### config.mk
export PLATFORM = asap7
export DESIGN_NAME = rca6_mw_seq
export DESIGN_NICKNAME = d
export VERILOG_FILES = /design/src/rtl/rca6_mw_seq.sv
export SDC_FILE = /design/constraint.sdc
export NUM_CORES = 1
export LEC_CHECK = 0
export ABC_AREA = 1
export BUFFER_PORTS_ARGS = -buffer_cell BUFx4_ASAP7_75t_R
export CORE_AREA = 1 1 11.2 11.4
export CORNER = TC
export DETAILED_ROUTE_END_ITERATION = 10
export DIE_AREA = 0 0 12.2 12.4
export PLACE_DENSITY = 0.85
export SLEW_MARGIN = 20
export SYNTH_ARGS = -nofsm -noshare
export SYNTH_HDL_FRONTEND = slang
export SYNTH_SLANG_ARGS = --single-unit
### constraint.sdc
# times in ps, capacitances in fF
create_clock -name CLK -period 278 [get_ports CLK]
set_input_delay 55.6 -clock CLK [delete_from_list [all_inputs] [get_ports CLK]]
set_output_delay 55.6 -clock CLK [all_outputs]
set_load 3 [all_outputs]
### src/rtl/rca6_mw_seq.sv
// rca6_mw_seq: multi-word sequencer driving a 6-bit ripple-carry adder stage.
// Adds two 6*NWORDS-bit operands one 6-bit word per clock, LSW first, and
// presents the full sum and final carry with a one-cycle Done pulse.
// Optional feature: define RCA6_SEQ_OVF_EN to add the signed-overflow output Ovf.
module rca6_mw_seq #(
    parameter int NWORDS = 4
) (
    input  logic                  CLK,
    input  logic                  RST,
    input  logic                  Start,
    input  logic [6*NWORDS-1:0]   OpA,
    input  logic [6*NWORDS-1:0]   OpB,
    input  logic                  CinIn,
    output logic                  Busy,
    output logic                  Done,
    output logic [6*NWORDS-1:0]   Sum,
    output logic                  CoutOut,
`ifdef RCA6_SEQ_OVF_EN
    output logic                  Ovf,
`endif
    output logic [5:0]            A,
    output logic [5:0]            B,
    output logic                  Cin,
    input  logic [5:0]            So,
    input  logic                  Cout
);

    localparam int W  = 6 * NWORDS;
    localparam int KW = (NWORDS > 1) ? $clog2(NWORDS) : 1;
    localparam logic [KW-1:0] K_LAST = KW'(NWORDS - 1);

    typedef enum logic [1:0] {
        ST_IDLE = 2'd0,
        ST_ADD  = 2'd1,
        ST_DONE = 2'd2
    } state_t;

    state_t        state;
    logic [KW-1:0] k;
    logic          carry;
    logic [W-1:0]  op_a_l;
    logic [W-1:0]  op_b_l;

    // Operand latches: captured on an accepted Start, otherwise held.
    // NOTE: no reset here on purpose; A/B are forced to 0 outside ADD, so the
    // latched operand value is never observable until a Start overwrites it.
    always_ff @(posedge CLK) begin
        if (state == ST_IDLE && Start && !RST) begin
            op_a_l <= OpA;
            op_b_l <= OpB;
        end
    end

    // Sequencer FSM: word index, carry chain, result capture and status flags.
    // NOTE: every register here uses <= so all updates see pre-edge values,
    // e.g. the Sum slice indexed by k uses the old k, not k+1.
    always_ff @(posedge CLK) begin
        if (RST) begin
            state   <= ST_IDLE;
            Busy    <= 1'b0;
            Done    <= 1'b0;
            Sum     <= '0;
            CoutOut <= 1'b0;
            carry   <= 1'b0;
            k       <= '0;
`ifdef RCA6_SEQ_OVF_EN
            Ovf     <= 1'b0;
`endif
        end else begin
            case (state)
                ST_IDLE: begin
                    Done <= 1'b0;
                    if (Start) begin
                        carry   <= CinIn;
                        k       <= '0;
                        Sum     <= '0;
                        CoutOut <= 1'b0;
`ifdef RCA6_SEQ_OVF_EN
                        Ovf     <= 1'b0;
`endif
                        Busy    <= 1'b1;
                        state   <= ST_ADD;
                    end
                end
                ST_ADD: begin
                    Sum[k*6 +: 6] <= So;
                    carry         <= Cout;
                    if (k == K_LAST) begin
                        CoutOut <= Cout;
`ifdef RCA6_SEQ_OVF_EN
                        Ovf     <= (A[5] == B[5]) && (So[5] != A[5]);
`endif
                        k       <= '0;
                        Busy    <= 1'b0;
                        Done    <= 1'b1;
                        state   <= ST_DONE;
                    end else begin
                        k <= k + 1'b1;
                    end
                end
                ST_DONE: begin
                    Done  <= 1'b0;
                    state <= ST_IDLE;
                end
                default: begin
                    Busy  <= 1'b0;
                    Done  <= 1'b0;
                    state <= ST_IDLE;
                end
            endcase
        end
    end

    // Adder-facing word select: current operand words and carry during ADD, else 0.
    // NOTE: defaults assigned first so no path leaves an output unassigned (no latch).
    always_comb begin
        A   = '0;
        B   = '0;
        Cin = 1'b0;
        if (state == ST_ADD) begin
            A   = op_a_l[k*6 +: 6];
            B   = op_b_l[k*6 +: 6];
            Cin = carry;
        end
    end

endmodule

# ---- Yosys cells after proc, flatten, opt, wreduce, memory -nomap -nowiden
# Index checks and enable logic that the tools add are counted.
dict set report word_totals {
  input_bits 59
  out_inout_bits 40
  regBits 80
}
dict set report classes {
  addsub 2
  reduce_logical 10
  n_eq_ne 5
  mul 1
  n_bitwise 2
  n_shift 4
  muxes 20
}
# cell n
set ops {}
lappend ops {{case mux 24 bit (2 select lines)} 1}
lappend ops {{variable part select 24 x 6 -> 6 bit} 2}
lappend ops {{negation 5 -> 34 bit} 1}
lappend ops {{variable shift 6 x 34 -> 24 bit, first input constant} 1}
lappend ops {{variable part select 6 x 34 -> 24 bit} 1}
lappend ops {{bitwise mux 24 bit} 1}
lappend ops {{2-to-1 mux 24 bit} 1}
lappend ops {{2-to-1 mux 6 bit} 2}
lappend ops {{2-to-1 mux 2 bit} 4}
lappend ops {{case mux 2 bit (2 select lines)} 2}
lappend ops {{2-to-1 mux 1 bit} 6}
lappend ops {{AND reduction 3 bit} 2}
lappend ops {{== test 2 bit, second input constant} 2}
lappend ops {{multiplier 2 x 2 -> 4 bit, second input constant} 1}
lappend ops {{inequality test 2 bit, second input constant} 2}
lappend ops {{case mux 1 bit (2 select lines)} 2}
lappend ops {{AND reduction 2 bit} 2}
lappend ops {{case mux 1 bit (3 select lines)} 1}
lappend ops {{adder 2 x 1 -> 2 bit, second input constant} 1}
lappend ops {{== test 2 x 1 -> 1 bit, second input constant} 1}
lappend ops {{logical AND 1 bit} 2}
lappend ops {{zero test 2 bit} 1}
lappend ops {{inverter 1 bit} 2}
lappend ops {{nonzero test 2 bit} 1}
lappend ops {{2 further kinds} 2}

# ---- Depth between registers and ports, before layout
# Gate-level depths: netlist (run 1).
dict set report depth {
  depth_word 5
  ltp_mapped 6
  mapped_depth_nobuf 5
}

# ---- Worst setup path after synthesis (run 1)
# Ideal clock, no wire load.
dict set report synth_path {
  path_kind {register -> output}
  startpoint {register state[0]}
  endpoint {output A[0]}
  path_buffers 2
  path_slack_ps 6.6
  required_ps 222.4
  stages_incl_launch_ff 6
  arrival_time_ps 215.8
  cell_sequence {DFFHQNx1 > INVx1 > NAND2x2 > BUFx3 > BUFx3 > AOI21x1}
}
dict set report synth_via {
  elab_chain_len 2
}
# element line_no
set synth_rtl {}
lappend synth_rtl {{start: declaration} 38} ;# state_t state;
lappend synth_rtl {{start signal: assignment} 59} ;# state <= ST_IDLE;
lappend synth_rtl {{start signal: assignment} 82} ;# state <= ST_ADD;
lappend synth_rtl {{start signal: assignment} 96} ;# state <= ST_DONE;
lappend synth_rtl {{== test 2 x 1 -> 1 bit} 120} ;# if (state == ST_ADD) begin
lappend synth_rtl {{2-to-1 mux 6 bit} 120}
lappend synth_rtl {{end: declaration} 21} ;# output logic [5:0] A,
# Every way passes these cells.

# ---- Final worst setup path (run 1)
dict set report layout_path {
  startpoint {register k[0]}
  endpoint {output A[3]}
}
dict set report layout_via {
  elab_chain_len 3
}
# element line_no
set layout_rtl {}
lappend layout_rtl {{start: declaration} 39} ;# logic [KW-1:0] k;
lappend layout_rtl {{start signal: assignment} 98} ;# k <= k + 1'b1;
lappend layout_rtl {{multiplier 2 x 2 -> 4 bit} 121} ;# A = op_a_l[k*6 +: 6];
lappend layout_rtl {{variable part select 24 x 6 -> 6 bit} 121}
lappend layout_rtl {{2-to-1 mux 6 bit} 120}
# Every way passes these cells.

==> impl_metrics.tcl, run 1 <==
set metrics [dict create \
    outcome "finished, violations left" \
    violations "negative setup slack" \
    maxCapViolCount 0 \
    yosys_warnings 1 \
    dp.final_hpwl_um 840 \
    holdBufCountCts 0 \
    drt_pre_antenna_iters 4 \
    fmax_mhz 3080 \
    overflow 0 \
    holdWs_ps 6.30 \
    netlist_instances 432 \
    max-clock-path-buffers 2 \
    cts_tree "done" \
    cts_inserted_buffers 9 \
    synth_top_area_cell "DFFHQNx1" \
    finClkSkew_ps 5.18 \
    place_inst 599 \
    post-route-worst-setup-slack_ps -47.0 \
    grt_start_max_net_pins 25 \
    critical_path_peak_fanout 7 \
    fin_area_sq_um 71.7 \
    final_antenna_net_count 0 \
    hold_viol_final 0 \
    max-vdd-ir-drop_v 0.00405 \
    cts_root_buf "BUFx2" \
    worst_pin_slew_ps 113 \
    insertion_delay_ps 64 \
    grt.total_usage_pct 9.05 \
    p_leak_nw 68.1 \
    multi_input_comb_area_sq_um 27.0 \
    power_mw 0.836 \
    drt_iter0_drc 77 \
    preCtsSetupSlack_ps -3.94 \
    cts_htree_levels 3 \
    die_x_um 12.2 \
    port_buffers 98 \
    path_cells "BUFx3, NOR2x2, BUFx6f, AOI22x1, AOI21x1, BUFx6f" \
    worst_path_cell_with_the_longest_stage_delay "DFFHQNx1" \
    crit_path_frequent_cell "BUFx6f" \
    floorplan.initialDensity_pct 53.8 \
    finalSetupTns_ps -525 \
    power_density_nw_per_um2 11700 \
    layout.filler_cells 530 \
    final_core_area_utilization_pct 68.8 \
    num_vias 3905 \
    synth_area_sq_um 56.1 \
    areaGrowthSynthToFinish_pct 27.8 \
    worst_path_largest_cell_delay_ps 79 \
    layout_worst_path_cycle_share_pct 117 \
    row_count 38 \
    antenna-diode-count 0 \
    die_area_sq_um 151 \
    floorplan.core_area_sq_um 104 \
    synth_nets 491 \
    type_of_the_tightest_min_delay_check "primary input to flop" \
    viasPerCell 6.22 \
    first_pass_grt_wire_length_mm 1.78 \
    clk_transition_reported_paths_ps 35 \
    avgRoutedWirePerCell_um 1.67 \
    post_layout_nonfiller_instances 628 \
    number_of_remaining_drc_errors 0 \
    finalNetCount 609 \
    placed_area_sq_um 68.3 \
    average_cell_area_after_synthesis_sq_um 0.130 \
    setup_repair_after_global_routing_missed_its_margin "true" \
    clock_sink_total 80 \
    synth.yosys.seq_area_share_pct 41.6 \
    critPathLaunchType "flop" \
    path_class "flop to output port" \
    chipHeight_um 12.4 \
    drt_total_wl_mm 1.05 \
    yosys.area.top_type_share_pct 41.6 \
    endpoint_kind "output port" \
    finalSetupViolations 12 \
    layout_min_cycle_time_ps 325 \
    worst_ep_arrival_time_ps 269 \
    yosys_register_bits 80 \
    final-seq-area_sq_um 23.4 \
    synth_top_cells_by_area "DFFHQNx1 (42%), OAI21x1 (11%), NAND2x1 (10%), AOI21x1 (7.5%), INVx1 (6.9%)" \
    final_max_slew_viol_count 0 \
    slew_headroom_pct 64.7 \
    first_global_vias 3929 \
    pin_count 99 \
    post_route_cells_drive_above_1_share_pct 28.8 \
    netlist-cell-type-count 22 \
    place.gp.congestion 0.561 \
    worst-endpoint-required_ps 222 \
]
-- Yosys cell counts, drive strengths merged --
master	count
AND2	1
AND3	1
AO21	3
AOI21	36
AOI22	24
BUF	24
DFFHQN	80
INV	91
NAND2	66
NAND3	21
NOR2	8
OA21	1
OA211	1
OAI21	51
OAI22	5
OR2	1
OR3	18
-- what timing repair did --
item,4_1_cts,5_1_grt
endpoints found under the setup margin,19,19
pin swaps,24,3
resized for setup,31,4
setup buffers,16,0
-- path summary, 6_finish.rpt --
path | start | end | slack, ps | cells after the start
worst min register to register | op_b_l[1] | op_b_l[1] | 50 | 1
worst max register to register | k[0] | Sum[22] | 9 | 8
worst min-delay path | RST | k[1] | 6 | 2
worst max-delay path | k[0] | A[3] | -47 | 6
-- layout make-up --
cell class                 count  area share, %
clock buffer                  12           1.28
clock inverter                 1          0.102
inverter                      91           5.61
multi-input combinational    237           37.7
sequential                    80           32.6
tap                           76           3.09
timing repair buffer         131           19.6
-- placed cells by master, fill, tap and decap left out --
| cell | synthesis | final |
|---|---|---|
| OAI22x1 | 5 | 5 |
| BUFx4 | 0 | 85 |
| NOR2x1 | 6 | 6 |
| DFFHQNx1 | 80 | 78 |
| BUFx4f | 0 | 2 |
| INVx1 | 89 | 88 |
| NAND3x1 | 20 | 20 |
| INVx2 | 2 | 3 |
| OAI21x1 | 51 | 51 |
| OR3x1 | 18 | 18 |
| AND3x1 | 1 | 1 |
| AO21x1 | 3 | 3 |
| AND2x4 | 0 | 1 |
| DFFHQNx2 | 0 | 2 |
| NAND3x2 | 1 | 1 |
| OA21x2 | 1 | 1 |
| INVx3 | 0 | 1 |
| NAND2x1 | 64 | 63 |
| NAND2x2 | 2 | 3 |
| OA211x2 | 1 | 1 |
| BUFx3 | 7 | 22 |
| AOI21x1 | 36 | 36 |
| OR2x2 | 1 | 1 |
| NOR2x2 | 2 | 2 |
| BUFx6f | 0 | 23 |
| BUFx2 | 17 | 11 |
| AOI22x1 | 24 | 24 |
-- per-layer routing --
layer	vias to the layer above	track usage [%]	wire length (um)
M1	1607	-	-
M2	2024	19.0	366
M3	213	17.8	501
M4	61	3.61	120
M5	0	4.15	62
M6	0	0	0
M7	-	0	0
-- sequential cells by signal (all words and copies together), names as in the netlist --
name and count:
CoutOut 1, Sum 24, op_a_l 24, k 2
Done 1, op_b_l 24, Busy 1, state 2
carry 1
-- kinds of logic (layout without fill, tap and decap cells) --
logic type | after synthesis | after routing | share of synthesized area, %
flip-flops | 80 | 80 | 41.6
AO/OA/AOI/OAI | 121 | 121 | 26.5
buffers and inverters | 115 | 235 | 10.4
AND/OR/NAND/NOR | 116 | 116 | 21.5
-- report_power, final --
group / switching (mW) / total, mW / internal [mW]
Clock: 0.105 / 0.152 / 0.0475
Combinational: 0.131 / 0.235 / 0.104
Sequential: 0.0355 / 0.448 / 0.413
Total: 0.272 / 0.836 / 0.564
-- critical path: cells and delay by family, from the launching register on --
family / cells / cell delay [ps]
flip-flops: 1 / 79
buffers and inverters: 3 / 77
AO/OA/AOI/OAI: 2 / 32
AND/OR/NAND/NOR: 1 / 14
(Power assumes the default switching activity.)
==> run 2, diff against run 1 <==
--- a/config.mk
+++ b/config.mk
@@ -11,7 +11,7 @@
 export CORNER = TC
 export DETAILED_ROUTE_END_ITERATION = 10
 export DIE_AREA = 0 0 12.2 12.4
-export PLACE_DENSITY = 0.85
+export PLACE_DENSITY_LB_ADDON = 0.3
 export SLEW_MARGIN = 20
 export SYNTH_ARGS = -nofsm -noshare
 export SYNTH_HDL_FRONTEND = slang
==> impl_metrics.tcl, run 2 (same netlist as run 1, synthesis figures left out) <==
set metrics [dict create \
    final_core_area_utilization_pct 69.1 \
    first_global_vias 3877 \
    sequentialPowerShare_pct 52.2 \
    die_x_um 12.2 \
    finalNetCount 605 \
    layout.filler_cells 568 \
    power.share.combinational_pct 28.0 \
    fin_area_sq_um 72.0 \
    chipHeight_um 12.4 \
    floorplan.core_area_sq_um 104 \
    sw_frac_of_total_pct 31.9 \
    violations "negative setup slack" \
    finalSetupTns_ps -416 \
    dp.final_hpwl_um 783 \
    areaGrowthSynthToFinish_pct 28.4 \
    power_mw 0.858 \
    row_count 38 \
    ff2ff_setup_slack_ps 16 \
    critPathLaunchType "flop" \
    outcome "finished, violations left" \
    post_route_cells_drive_above_1_share_pct 28.8 \
    holdCritStartpoint "RST" \
    grt.total_usage_pct 9.22 \
    viasPerCell 6.19 \
    die_area_sq_um 151 \
    worst_pin_slew_ps 121 \
    worst_ep_arrival_time_ps 259 \
    final_antenna_net_count 0 \
    fmax_mhz 3180 \
    critical_path_peak_fanout 7 \
    pin_count 99 \
    drt_total_wl_mm 1.07 \
    clk_transition_reported_paths_ps 34 \
    final_max_slew_viol_count 0 \
    clock_sink_total 80 \
    maxCapViolCount 0 \
    internal_power_mw 0.584 \
    max-vdd-ir-drop_v 0.00405 \
    holdBufCountCts 0 \
    finClkSkew_ps 5.30 \
    slew_headroom_pct 62.2 \
    layout_top_registers "Sum: 24 flops, op_a_l: 24 flops, op_b_l: 24 flops" \
    number_of_remaining_drc_errors 0 \
    p_leak_nw 68.8 \
    hold_endpoint "k[1]" \
    place.gp.congestion 0.504 \
    cts_root_buf "BUFx2" \
    type_of_the_tightest_min_delay_check "primary input to flop" \
    setup_repair_after_global_routing_missed_its_margin "true" \
    cts_tree "done" \
    worst-endpoint-required_ps 222 \
    cts_inserted_buffers 9 \
    floorplan.initialDensity_pct 53.8 \
    grt_start_max_net_pins 75 \
    layout_min_cycle_time_ps 315 \
    antenna-diode-count 0 \
    reg2reg_from "state[1]" \
    hold_viol_final 0 \
    r2r-end "op_a_l[19]" \
    endpoint_kind "output port" \
    drt_pre_antenna_iters 4 \
    num_vias 3862 \
    clkPwrFrac_pct 19.8 \
    insertion_delay_ps 64 \
    first_pass_grt_wire_length_mm 1.79 \
    mostFrequentLayoutCells "INVx1 (88), BUFx4 (88), DFFHQNx1 (77)" \
    overflow 0 \
    layout_worst_path_cycle_share_pct 113 \
    switching_power_mw 0.274 \
    path_class "flop to output port" \
    placed_area_sq_um 67.8 \
    worst-r2r-cell-count 6 \
    worstHoldPathCells 2 \
    drt_iter0_drc 102 \
    avgRoutedWirePerCell_um 1.71 \
    port_buffers 98 \
    power_density_nw_per_um2 11900 \
    post-route-worst-setup-slack_ps -36.6 \
    preCtsSetupSlack_ps 12.2 \
    max-clock-path-buffers 2 \
    cts_htree_levels 3 \
    finalSetupViolations 13 \
]
## run 2: what timing repair did
item	in CTS	in global routing
gates cloned	4	0
setup buffers	12	1
setup endpoints to repair	13	14
pin swaps	27	6
gates resized for setup	41	1
## run 2: final cells by class
type / count / area [sq um] / share of cell area [%]
Tap cell: 76 / 2.22 / 3.08
Inverter: 91 / 4.02 / 5.59
Clock buffer: 13 / 1.17 / 1.62
Multi-Input combinational cell: 238 / 27.3 / 37.9
Sequential cell: 80 / 23.4 / 32.4
Timing Repair Buffer: 126 / 13.9 / 19.4
## run 2: critical path, stage by stage (launching register included)
cell	delay (ps)
DFFHQNx2	75
BUFx6f	28
NOR2x2	14
BUFx6f	22
AOI22x1	15
AOI21x1	17
BUFx6f	20
## run 2: worst max path at each step
| stage | cells after the start | endpoint | startpoint | slack, ps |
|---|---|---|---|---|
| after floorplan | 5 | A[0] | state[0] | 7 |
| after global placement | 6 | A[1] | k[0] | 16 |
| after detailed placement | 6 | A[1] | k[0] | 12 |
| after CTS | 6 | A[1] | k[1] | -33 |
| after global routing | 6 | A[1] | k[1] | -48 |
| final | 6 | A[1] | k[1] | -37 |
## run 2: power groups by stage
stage	Combinational [mW]	Sequential, mW	Clock, mW
global route	0.253	0.451	0.181
finish	0.240	0.448	0.170
CTS	0.240	0.448	0.171
detailed placement	0.215	0.463	0
floorplan	0.159	0.459	0
global placement	0.213	0.462	0
## run 2: routing by layer
layer	up-vias	wire (um)	global-route usage, %
M1	1600	-	-
M2	2009	391	19.1
M3	195	534	19.0
M4	58	93	3.34
M5	0	49	3.68
M6	0	0	0
M7	-	0	0
## run 2: metrics by stage
| step | hold WS (ps) | cells |
|---|---|---|
| after floorplan | 50.3 | 432 |
| after global placement | 51.5 | 594 |
| after detailed placement | 51.8 | 594 |
| after CTS | 5.09 | 623 |
| after global routing | 2.18 | 624 |
| final | 8.42 | 624 |
==> run 3, diff against run 2 <==
==> config.mk (replaced) <==
export PLATFORM = asap7
export DESIGN_NAME = rca6_mw_seq
export DESIGN_NICKNAME = d
export VERILOG_FILES = /design/src/rtl/rca6_mw_seq.sv
export SDC_FILE = /design/constraint.sdc
export NUM_CORES = 1
export LEC_CHECK = 0
export BUFFER_PORTS_ARGS = -buffer_cell BUFx4_ASAP7_75t_R
export CORE_AREA = 1 1 10.8 11
export CORNER = TC
export DETAILED_ROUTE_END_ITERATION = 10
export DIE_AREA = 0 0 11.8 12
export PLACE_DENSITY_LB_ADDON = 0.3
export SLEW_MARGIN = 20
export SYNTH_ARGS = -nofsm -noshare
export SYNTH_HDL_FRONTEND = slang
export SYNTH_SLANG_ARGS = --single-unit
export TNS_END_PERCENT = 30
==> impl_metrics.tcl, run 3 <==
set metrics [dict create \
    outcome "finished, violations left" \
    violations "negative setup slack" \
    path_cells "BUFx10, NAND2x1, OA211x2, OA21x2, BUFx4" \
    avgRoutedWirePerCell_um 1.86 \
    power_density_nw_per_um2 12700 \
    fin_area_sq_um 63.4 \
    critPathLaunchType "flop" \
    dp.final_hpwl_um 753 \
    yosys_register_bits 80 \
    multi_input_comb_area_sq_um 22.0 \
    die_x_um 11.8 \
    place.gp.congestion 0.549 \
    areaGrowthSynthToFinish_pct 25.5 \
    pin_count 99 \
    postSynth.asyncResetShare_pct 0 \
    number_of_remaining_drc_errors 0 \
    drt_iter0_drc 59 \
    finalSetupViolations 13 \
    grt_start_max_net_pins 41 \
    layout_min_cycle_time_ps 335 \
    max-vdd-ir-drop_v 0.00458 \
    hold_viol_final 0 \
    drt_pre_antenna_iters 4 \
    die_area_sq_um 142 \
    floorplan.core_area_sq_um 95.0 \
    viasPerCell 6.85 \
    clk_transition_reported_paths_ps 46 \
    cts_tree "done" \
    cts_root_buf "BUFx2" \
    p_leak_nw 60.1 \
    mostFrequentLayoutCells "BUFx4 (97), DFFHQNx1 (78), INVx1 (53)" \
    post-route-worst-setup-slack_ps -56.9 \
    num_vias 3804 \
    type_of_the_tightest_min_delay_check "primary input to flop" \
    fmax_mhz 2990 \
    chipHeight_um 12 \
    worst_path_largest_cell_delay_ps 72 \
    synth_top_area_cell "DFFHQNx1" \
    clock_sink_total 80 \
    layout_top_registers "Sum: 24 flops, op_a_l: 24 flops, op_b_l: 24 flops" \
    post-cts-setup-buffers 0 \
    worst_pin_slew_ps 83.6 \
    path_class "flop to output port" \
    setup_repair_after_global_routing_missed_its_margin "true" \
    slew_headroom_pct 73.9 \
    netlist_instances 384 \
    drt_total_wl_mm 1.03 \
    cts_inserted_buffers 9 \
    worst_ep_arrival_time_ps 279 \
    row_count 36 \
    overflow 0 \
    max-clock-path-buffers 2 \
    synth_ff_type "DFFHQNx1" \
    endpoint_kind "output port" \
    yosys.area.top_type_share_pct 46.2 \
    finalNetCount 537 \
    layout.filler_cells 513 \
    place_inst 538 \
    final_antenna_net_count 0 \
    floorplan.initialDensity_pct 53.2 \
    worst_path_cell_with_the_longest_stage_delay "DFFHQNx2" \
    insertion_delay_ps 67 \
    preCtsSetupSlack_ps 22.1 \
    layout_worst_path_cycle_share_pct 120 \
    synth_top_cells_by_area "DFFHQNx1 (46%), NAND2x1 (8.7%), OA21x2 (7.9%), OA211x2 (6.2%), AO32x1 (5.3%)" \
    critical_path_peak_fanout 25 \
    post_layout_nonfiller_instances 555 \
    synth_nets 443 \
    final-seq-area_sq_um 23.4 \
    post_route_cells_drive_above_1_share_pct 45.1 \
    m2Wirelength_um 396 \
    netlist-cell-type-count 29 \
    port_buffers 98 \
    finClkSkew_ps 6.99 \
    grt.total_usage_pct 8.83 \
    total_length_of_routed_m3_wires_um 483 \
    cts_htree_levels 3 \
    synth_area_sq_um 50.5 \
    finalSetupTns_ps -642 \
    yosys_warnings 1 \
    first_pass_grt_wire_length_mm 1.63 \
    m4_length_um 98 \
    synth.yosys.seq_area_share_pct 46.2 \
    critical-path-top-delay-family "flip-flops" \
    most_common_cell_after_layout_fill_and_taps_aside "BUFx4" \
    antenna-diode-count 0 \
    cp.buffers_inverters 2 \
    placed_area_sq_um 61.4 \
    maxCapViolCount 0 \
    first_global_vias 3543 \
    netlist_top_cells_count "DFFHQNx1 (80), INVx1 (53), NAND2x1 (50)" \
    synth_most_common_cell "DFFHQNx1" \
    average_cell_area_after_synthesis_sq_um 0.132 \
    worst-endpoint-required_ps 222 \
    final_max_slew_viol_count 0 \
]
==> run 3: changes by cell type in the layout (fill, tap and decap cells not counted), sizes merged, moves of 25 or more <==
cell | previous run | this run
OAI21 | 51 | 1
OA21 | 1 | 39
AOI21 | 36 | 2
INV | 91 | 61
OA211 | 1 | 27
AND3 | 1 | 26
==> run 3: logic make-up (layout without fill, tap and decap cells) <==
family,count (synthesis),count (layout),share of synthesized area (%)
AOI/OAI and AO/OA,121,121,25.3
buffers and inverters,84,183,10.3
DFF,80,80,46.2
and+or+nand+nor,99,99,18.2
==> run 3: final timing paths <==
check | slack [ps] | cells past startpoint | from | endpoint
setup reg to reg | 33 | 4 | state[1] | Sum[8]
setup / recovery | -57 | 5 | k[1] | B[3]
hold reg to reg | 63 | 2 | op_b_l[22] | op_b_l[22]
hold / removal | 7 | 2 | So[0] | Sum[18]
==> run 3: layout make-up <==
cell class | instances | area share [%]
flip-flops and latches | 80 | 36.8
clock buffers | 10 | 1.36
repair buffers | 111 | 18.5
clock inverters | 6 | 1.29
well taps | 72 | 3.31
inverters | 56 | 3.98
multi-input cells | 220 | 34.8
==> run 3: what timing repair did <==
action | CTS | global route
hold buffers | 1 | 0
hold endpoints to repair | 1 | 0
endpoints found under the setup margin | 13 | 13
resized for setup | 6 | 3
pin swaps | 0 | 0
==> run 3: power breakdown <==
| part | internal [mW] | total (mW) | switching, mW |
|---|---|---|---|
| clock | 0.0616 | 0.194 | 0.132 |
| sequential | 0.397 | 0.420 | 0.0231 |
| combinational | 0.109 | 0.189 | 0.0807 |
| total | 0.567 | 0.803 | 0.236 |
==> run 3: through the flow <==
stage                     power [mW]  hold WS [ps]  util [%]
after floorplan                0.574          52.8         -
after global placement         0.621          64.5      64.6
after detailed placement       0.623          64.5      64.6
after CTS                      0.806          4.82      66.6
after global routing           0.825          1.89      66.8
final                          0.803          7.29      66.8
==> run 3: per-layer routing <==
| metal | global-route usage, % | part of all wire (%) |
|---|---|---|
| M3 | 17.0 | 47 |
| M6 | 0 | 0 |
| M4 | 3.12 | 9.5 |
| M2 | 19.5 | 38 |
| M7 | 0 | 0 |
| M5 | 3.88 | 5.3 |
